`config.mk`:
```
export PLATFORM = ihp-sg13g2
export DESIGN_NAME = branch_resolve_unit
export DESIGN_NICKNAME = d
export VERILOG_FILES = /design/src/rtl/branch_resolve_unit.sv
export SDC_FILE = /design/constraint.sdc
export NUM_CORES = 1
export LEC_CHECK = 0
export BUFFER_PORTS_ARGS = -buffer_cell sg13g2_buf_2
export CAP_MARGIN = 0
export CORE_MARGIN = 20
export CORE_UTILIZATION = 40
export DETAILED_ROUTE_END_ITERATION = 8
export GPL_ROUTABILITY_DRIVEN = 0
export MAX_ROUTING_LAYER = Metal4
export PLACE_DENSITY = 0.66
export SLEW_MARGIN = 40
export SYNTH_ARGS = -nofsm -noshare
export SYNTH_HDL_FRONTEND = slang
export SYNTH_SLANG_ARGS = --single-unit
```
`constraint.sdc`:
```
create_clock -name clk -period 2.2 [get_ports clk]
set_clock_uncertainty 0.05 [all_clocks]
set_input_delay 0.33 -clock clk [delete_from_list [all_inputs] [get_ports clk]]
set_output_delay 0.33 -clock clk [all_outputs]
set_load 0.005 [all_outputs]
```
`src/rtl/branch_resolve_unit.sv`:
```
// Branch resolution for the 16-bit pipeline: flag register, EX flag bypass,
// zero-latency condition evaluation, PC redirect/flush and branch statistics.
module branch_resolve_unit #(
    parameter int XLEN  = 16,
    parameter int IMM_W = 9,
    parameter int CNT_W = 16
) (
    input  logic             clk,
    input  logic             rst,
    input  logic             ex_valid,
    input  logic             ex_stall,
    input  logic             ex_set_z,
    input  logic             ex_set_nv,
    input  logic             ex_zero,
    input  logic             ex_neg,
    input  logic             ex_ovfl,
    input  logic             id_br_valid,
    input  logic             id_stall,
    input  logic             id_br_reg,
    input  logic [2:0]       id_cond,
    input  logic [XLEN-1:0]  id_pc_plus2,
    input  logic [IMM_W-1:0] id_imm,
    input  logic [XLEN-1:0]  id_reg_target,
    output logic             br_taken,
    output logic [XLEN-1:0]  br_target,
    output logic             flush,
    output logic [2:0]       flags_q,
    output logic [CNT_W-1:0] taken_cnt,
    output logic [CNT_W-1:0] nottaken_cnt
);

    typedef enum logic {
        IDLE   = 1'b0,
        SQUASH = 1'b1
    } state_e;

    typedef enum logic [2:0] {
        C_NEQ  = 3'b000,
        C_EQ   = 3'b001,
        C_GT   = 3'b010,
        C_LT   = 3'b011,
        C_GTE  = 3'b100,
        C_LTE  = 3'b101,
        C_OVFL = 3'b110,
        C_UNC  = 3'b111
    } cond_e;

    localparam int FZ = 2;
    localparam int FN = 1;
    localparam int FV = 0;

    state_e           state_q;
    state_e           state_d;
    logic [2:0]       flags_d;
    logic [CNT_W-1:0] taken_cnt_q;
    logic [CNT_W-1:0] taken_cnt_d;
    logic [CNT_W-1:0] nottaken_cnt_q;
    logic [CNT_W-1:0] nottaken_cnt_d;

    logic             ex_commit;
    logic             z_eff;
    logic             n_eff;
    logic             v_eff;
    logic             cond_true;
    logic             resolve;
    logic [XLEN-1:0]  imm_off;
    logic [XLEN-1:0]  rel_target;

    // Flag commit: only selected bits update, and only on an unstalled EX slot.
    assign ex_commit = ex_valid & ~ex_stall;

    always_comb begin
        flags_d = flags_q;
        if (ex_commit && ex_set_z) begin
            flags_d[FZ] = ex_zero;
        end
        if (ex_commit && ex_set_nv) begin
            flags_d[FN] = ex_neg;
            flags_d[FV] = ex_ovfl;
        end
    end

    always_ff @(posedge clk) begin
        if (rst) begin
            flags_q <= 3'b000;
        end else begin
            flags_q <= flags_d;
        end
    end

    // Bypass ignores ex_stall: a stalled EX still presents its final flags.
    assign z_eff = (ex_valid & ex_set_z)  ? ex_zero : flags_q[FZ];
    assign n_eff = (ex_valid & ex_set_nv) ? ex_neg  : flags_q[FN];
    assign v_eff = (ex_valid & ex_set_nv) ? ex_ovfl : flags_q[FV];

    always_comb begin
        cond_true = 1'b0;
        unique case (cond_e'(id_cond))
            C_NEQ:   cond_true = ~z_eff;
            C_EQ:    cond_true = z_eff;
            C_GT:    cond_true = ~z_eff & ~n_eff;
            C_LT:    cond_true = n_eff;
            C_GTE:   cond_true = z_eff | ~n_eff;
            C_LTE:   cond_true = z_eff | n_eff;
            C_OVFL:  cond_true = v_eff;
            C_UNC:   cond_true = 1'b1;
            default: cond_true = 1'b0;
        endcase
    end

    // The slot after a redirect is wrong-path, so SQUASH blocks resolution.
    assign resolve = id_br_valid & ~id_stall & (state_q == IDLE) & ~rst;

    assign imm_off = {{(XLEN-IMM_W-1){id_imm[IMM_W-1]}}, id_imm, 1'b0};
    assign rel_target = id_pc_plus2 + imm_off;

    always_ff @(posedge clk) begin
        if (rst) begin
            state_q <= IDLE;
        end else begin
            state_q <= state_d;
        end
    end

    always_comb begin
        state_d = state_q;
        unique case (state_q)
            IDLE: begin
                if (resolve && cond_true) begin
                    state_d = SQUASH;
                end
            end
            SQUASH:  state_d = IDLE;
            default: state_d = IDLE;
        endcase
    end

    always_comb begin
        br_taken  = 1'b0;
        br_target = '0;
        unique case (state_q)
            IDLE: begin
                br_taken = resolve & cond_true;
                if (br_taken) begin
                    br_target = id_br_reg ? id_reg_target : rel_target;
                end
            end
            SQUASH: begin
                br_taken  = 1'b0;
                br_target = '0;
            end
            default: begin
                br_taken  = 1'b0;
                br_target = '0;
            end
        endcase
    end

    assign flush = br_taken;

    // Statistics saturate at all-ones instead of wrapping.
    always_comb begin
        taken_cnt_d    = taken_cnt_q;
        nottaken_cnt_d = nottaken_cnt_q;
        if (resolve && cond_true && (taken_cnt_q != '1)) begin
            taken_cnt_d = taken_cnt_q + 1'b1;
        end
        if (resolve && !cond_true && (nottaken_cnt_q != '1)) begin
            nottaken_cnt_d = nottaken_cnt_q + 1'b1;
        end
    end

    always_ff @(posedge clk) begin
        if (rst) begin
            taken_cnt_q    <= '0;
            nottaken_cnt_q <= '0;
        end else begin
            taken_cnt_q    <= taken_cnt_d;
            nottaken_cnt_q <= nottaken_cnt_d;
        end
    end

    assign taken_cnt    = taken_cnt_q;
    assign nottaken_cnt = nottaken_cnt_q;

endmodule

```
==> metrics.md, run 1 <==
| Metric | Value |
|---|---|
| Status | `completed` |
| Post-layout min period | `2090 ps` |
| HP Class | `primary input to register` |
| Share of layout cells above drive strength 1 | `a little under a quarter` |
| Gate Count Post-Synth | `just under 400` |
| Setup violators final | `0` |
| Sequential element share of the synthesized area | `33.3%` |
| Global-route wire length before repair | `18.8 mm` |
| Design area | `6600 µm²` |
| RSZ-0062 raised after global routing | `false` |
| CTS tree | `done` |
| Synthesized flop and latch total | `36` |
| Setup Crit Path Kind | `primary input to primary output` |
| Pwr dens | `between 200 and 250 nW/µm²` |
| All-Layer GR Usage | `9.38%` |
| NetSw | `0.000266 W` |
| Cts bufs inserted | `9` |
| Clock tree buffer depth | `2` |
| Transition time of the tightest slew-check pin | `around 350 ps` |
| Leak | `397 nW` |
| Post-CTS Setup Inserts | `0` |
| Final Max Slew Viols | `0` |
| # rows | `29` |
| Clock Sinks | `36` |
| IO Pins | `approximately 110` |
| H-tree levels | `3` |
| Root buffer cell | `buf_4` |
| Worst skew pair latency | `220 ps` |
| Max-cap check violation count | `0` |
| P&R area growth vs syn | `24.6%` |
| Max_slew headroom | `a little under nine tenths` |
| Final antenna-violating net count | `0` |
| CTS resizes | `0` |
| DR WL/cell | `21.7 µm` |
| Tap Count | `0` |
| Final WL | `11.8 mm` |
| Critical path arrival | `around 1700 ps` |
| # diodes | `0` |
| # fillers | `766` |
| Startpoint types | `primary input` |
| I/O Buffers | `between 100 and 150` |
| Synth warnings | `1` |
| Total grt overflow | `0` |
| VDD IR max | `approximately 6300 µV` |
| Core area | `12,600 µm²` |
| Fin Setup TNS | `0 ps` |
| Via count | `2,975` |
| Fmax | `0.478 GHz` |
| Area of placed instances | `6450 µm²` |
| Ys flop type | `dfrbpq_1` |
| Vias in the first global route | `about 3,200` |
| Final hold vios | `0` |
| Die Span X | `155 µm` |
| Layout Nets | `597` |
| Yosys cell types | `34` |
| Die height | `155 µm` |
| CP required | `1820 ps` |
| Pint | `0.00113 W` |
| Worst Path Buf+Inv | `2` |
| Clock transition at path regs | `40 ps` |
| Setup crit end kind | `primary output` |
| Final Cycle Share | `95.2%` |
| DP HPWL | `9.86 mm` |
| Clock power frac | `22.1%` |
| DRT iter0 DRCs | `184` |
| Max-fanout violation count | `0` |
| Fin cells | `543` |
| Initial antenna violation count | `0` |
| Post-synthesis cell area | `5300 µm²` |
| Via-per-instance ratio | `5.48` |
| Total iterations of the first detailed-routing run | `4` |
| Area of the die | `24,100 µm²` |
| Hold buffers post-CTS | `0` |
| Final core occ | `52.5%` |
| CP Cell Sequence | `buf_2 > a221oi_1 > a21oi_1 > a221oi_1 > or2_1 > mux2_1 > xor2_1 > a21oi_1 > buf_2` |
| Slowest stage delay, CP | `slightly below 300 ps` |
| Starting Density | `between 40% and 50%` |
| Largest net degree at the start of global routing | `9` |
| Worst-path maximum fanout | `8` |
| Sequential Power Share | `a little under two thirds` |
| Gate power share | `14.3%` |
| Syn Area/Cell | `13.5 µm²` |
| Placed insts | `530` |
| Sw frac | `19.0%` |
| Multi-input logic area | `between 3000 and 4000 µm²` |
| DRC Markers | `0` |
| Register Area | `1760 µm²` |
| Slowest-stage cell, CP | `a221oi_1` |
| CP top delay family | `compound AO/OA/AOI/OAI gates` |
-- power groups by stage --
stage / Sequential (W) / Clock, W / Combinational (W)
after global placement: 0.000902 / 0 / 0.000193
after global routing: 0.000890 / 0.000348 / 0.000222
after floorplan: 0.000902 / 0 / 0.000128
after CTS: 0.000891 / 0.000322 / 0.000198
final: 0.000891 / 0.000310 / 0.000200
after detailed placement: 0.000902 / 0 / 0.000197
-- cells by family after synthesis --
family          Yosys count  synth area share (%)
simple gates            178                  30.8
buf+inv                  55                  7.43
xor+xnor                 24                  6.58
other cells               1                 0.137
flops                    36                  33.3
compound gates           75                  13.5
mux                      23                  8.25
-- cells in the mapped netlist, types with 5 or more instances --
| cell type | number | area (µm²) |
|---|---|---|
| nor2_1 | 47 | 341 |
| a21oi_1 | 40 | 363 |
| dfrbpq_1 | 36 | 1760 |
| nand2_1 | 33 | 240 |
| inv_1 | 29 | 158 |
| o21ai_1 | 27 | 245 |
| mux2_1 | 22 | 399 |
| nand3_1 | 21 | 191 |
| xnor2_1 | 20 | 290 |
| buf_1 | 18 | 131 |
| nor2b_1 | 15 | 136 |
| and2_1 | 9 | 81.6 |
| nor3_1 | 8 | 72.6 |
| or3_1 | 8 | 102 |
| nor4_1 | 7 | 76.2 |
| a221oi_1 | 5 | 72.6 |
| and3_1 | 5 | 63.5 |
-- stage by stage --
stage               hold WS, ps  setup WS, ps  power (W)
global placement            236           174    0.00110
finish                      245           107    0.00140
CTS                         235           119    0.00141
detailed placement          255           120    0.00110
global route                242          39.8    0.00146
floorplan                   228           367    0.00103
-- cell type report --
| type | count | share of cell area [%] |
|---|---|---|
| timing repair buffer | 128 | 17.1 |
| clock buffer | 9 | 1.98 |
| clock inverter | 4 | 0.330 |
| multi-input combinational | 300 | 47.5 |
| sequential | 36 | 26.7 |
| inverter | 30 | 2.50 |
| tie | 36 | 3.96 |
-- worst reg2reg max path, stage by stage (launching register included) --
cell      delay (ps)
dfrbpq_1         230
a21o_1           150
nor2_1            40
a221oi_1         320
o21ai_1          180
buf_2            140
buf_1            170
nor4_2           180
mux2_1           190
-- routing by layer --
layer,vias to the layer above,track usage (%),wire (µm)
Metal5,-,-,0
Metal4,0,0,193
Metal3,38,11.6,5680
Metal2,1308,15.9,5930
Metal1,1629,-,-
-- flip-flops by register name (all words and copies together) (netlist names) --
name	flops
flags_q	3
nottaken_cnt	16
state_q	1
taken_cnt	16
-- worst paths after layout --
check,from,to,slack (ps),depth (start not counted)
max,id_pc_plus2[3],br_target[13],110,9
min,ex_zero,flags_q[2]$_SDFFE_PP0P_,240,3
max reg2reg,flags_q[1]$_SDFFE_PP0P_,taken_cnt[13]$_SDFFE_PP0P_,450,8
min reg2reg,nottaken_cnt[14]$_SDFFE_PP0P_,nottaken_cnt[14]$_SDFFE_PP0P_,270,2
-- cells in the final DEF, fill, tap and decap left out, drive strengths merged, types with 5 or more instances in the layout --
master and instances:
mux2 22, xnor2 20, buf 137, a21oi 40, and3 5, nor2 47
dfrbpq 36, inv 34, nor3 10, nand2 33, nand3 21, a221oi 5
o21ai 27, or3 8, and2 9, nor2b 15, tiehi 36, nor4 10
(Power assumes the default switching activity.)
==> run 2, diff against run 1 <==
--- a/config.mk
+++ b/config.mk
@@ -5,7 +5,7 @@
 export SDC_FILE = /design/constraint.sdc
 export NUM_CORES = 1
 export LEC_CHECK = 0
-export BUFFER_PORTS_ARGS = -buffer_cell sg13g2_buf_2
+export BUFFER_PORTS_ARGS = -buffer_cell sg13g2_buf_4
 export CAP_MARGIN = 0
 export CORE_MARGIN = 20
 export CORE_UTILIZATION = 40
==> run 2 against run 1 <==
  * Register-to-register slack better by 30 ps
  * Critical path depth increased by 1
  * Non-clock buffer count grew 2
  * Final area up 9.1%
  * Global-route usage up 0.21 points
  * Sequential power about the same
  * Largest cell class unchanged
==> metrics.md, run 2 (synthesis gave the netlist of run 1 again) <==
| Metric | Value |
|---|---|
| Root buffer cell | `buf_4` |
| Total grt overflow | `0` |
| Transition time of the tightest slew-check pin | `379 ps` |
| VDD IR max | `5610 µV` |
| Vias in the first global route | `slightly above 3,000` |
| Clock tree buffer depth | `2` |
| Setup violators final | `0` |
| Commonest non-fill, non-tap cells in the layout | `buf_4 (117), nor2_1 (47), a21oi_1 (40)` |
| All-Layer GR Usage | `under 10%` |
| Die height | `155 µm` |
| Reg-to-reg setup timing slack | `around 480 ps` |
| Clock Sinks | `36` |
| CTS tree | `done` |
| Global-route wire length before repair | `about 19 mm` |
| DR top layer | `Metal4` |
| Worst skew pair latency | `220 ps` |
| Final Max Slew Viols | `0` |
| Final hold vios | `0` |
| Critical path arrival | `1650 ps` |
| Via count | `between 2,000 and 3,000` |
| Status | `completed` |
| HP Class | `primary input to register` |
| Max-cap check violation count | `0` |
| Starting Density | `42.1%` |
| Fin cells | `545` |
| Initial antenna violation count | `0` |
| Final WL | `12.0 mm` |
| # diodes | `0` |
| Die Span X | `155 µm` |
| Placement Setup Slack | `between 150 and 200 ps` |
| CTS resizes | `0` |
| IO Pins | `109` |
| Hold buffers post-CTS | `0` |
| Final Cycle Share | `between 90 and 100%` |
| DP HPWL | `10.2 mm` |
| DR WL/cell | `roughly 22 µm` |
| Share of layout cells above drive strength 1 | `22.8%` |
| Final antenna-violating net count | `0` |
| Layout Nets | `599` |
| RSZ-0062 raised after global routing | `false` |
| DRT iter0 DRCs | `107` |
| DRC Markers | `0` |
| Leak | `383 nW` |
| # rows | `29` |
| Fmax | `0.492 GHz` |
| Setup Crit Path Kind | `primary input to primary output` |
| Largest net degree at the start of global routing | `9` |
| Startpoint types | `primary input` |
| Post-layout min period | `slightly above 2000 ps` |
| Final WS setup | `169 ps` |
| Setup crit end kind | `primary output` |
| CP required | `about 1800 ps` |
| Area of the die | `24,100 µm²` |
| Post-CTS Setup Inserts | `0` |
| Fin Setup TNS | `0 ps` |
| Metal2 wire length | `6.17 mm` |
| I/O Buffers | `between 100 and 150` |
| Worst-path maximum fanout | `7` |
| H-tree levels | `3` |
| Max-fanout violation count | `0` |
| Metal4 Wirelength | `83 µm` |
| Tap Count | `0` |
| Metal3 wire length | `between 5 and 6 mm` |
| Placed insts | `532` |
| Total iterations of the first detailed-routing run | `4` |
| Max_slew headroom | `84.9%` |
| Commonest non-fill, non-tap cell in the layout | `buf_4` |
| Core area | `12,600 µm²` |
| Clock transition at path regs | `about 40 ps` |
| P&R area growth vs syn | `36.0%` |
| Via-per-instance ratio | `5.34` |
| Pwr dens | `199 nW/µm²` |
| Cts bufs inserted | `9` |
==> run 2: cell count changes in the layout (fill, tap and decap cells not counted) <==
cell and change:
buf_2 -108, buf_4 +108, buf_1 +2
==> run 2: worst paths after layout <==
check                           startpoint                             to  cells past startpoint
min reg2reg  nottaken_cnt[14]$_SDFFE_PP0P_  nottaken_cnt[14]$_SDFFE_PP0P_                      2
max reg2reg        flags_q[1]$_SDFFE_PP0P_      taken_cnt[3]$_SDFFE_PP0P_                      9
min                                ex_zero        flags_q[2]$_SDFFE_PP0P_                      3
max                             id_cond[2]                   br_target[6]                     10
==> run 2: stage by stage <==
step / hold slack [ps] / cell area (µm²) / utilization, % / power, W
floorplan: 228 / 5550 / - / 0.00103
global placement: 235 / 7050 / 56.1 / 0.00112
detailed placement: 246 / 7050 / 56.1 / 0.00113
CTS: 229 / 7200 / 57.3 / 0.00145
global route: 212 / 7200 / 57.3 / 0.00150
finish: 238 / 7200 / 57.3 / 0.00143
==> run 2: worst max-delay path, stage by stage <==
cell and delay, ps:
buf_4 60, inv_1 70, mux4_1 240, and2_1 80, nor4_2 230, o21ai_1 140
buf_1 140, buf_1 140, a21oi_1 100, buf_4 110
==> run 2: cell type report <==
type                            count  area [µm²]
Inverter                           30         165
Clock inverter                      4        21.8
Sequential cell                    36        1760
Timing Repair Buffer              130        1730
Clock buffer                        9         131
Multi-Input combinational cell    300        3130
Tie cell                           36         261
Fill cell                         696        5370
==> run 2: where the power goes <==
group          switching (W)  total [W]  internal, W
clock               0.000158   0.000313     0.000155
sequential        0.00000274   0.000891     0.000888
combinational       0.000109   0.000226     0.000117
total               0.000270    0.00143      0.00116
==> run 2: per-layer routing <==
layer	vias to the layer above	track usage (%)
Metal5	-	-
Metal4	0	0
Metal3	24	11.6
Metal2	1257	16.6
Metal1	1629	-
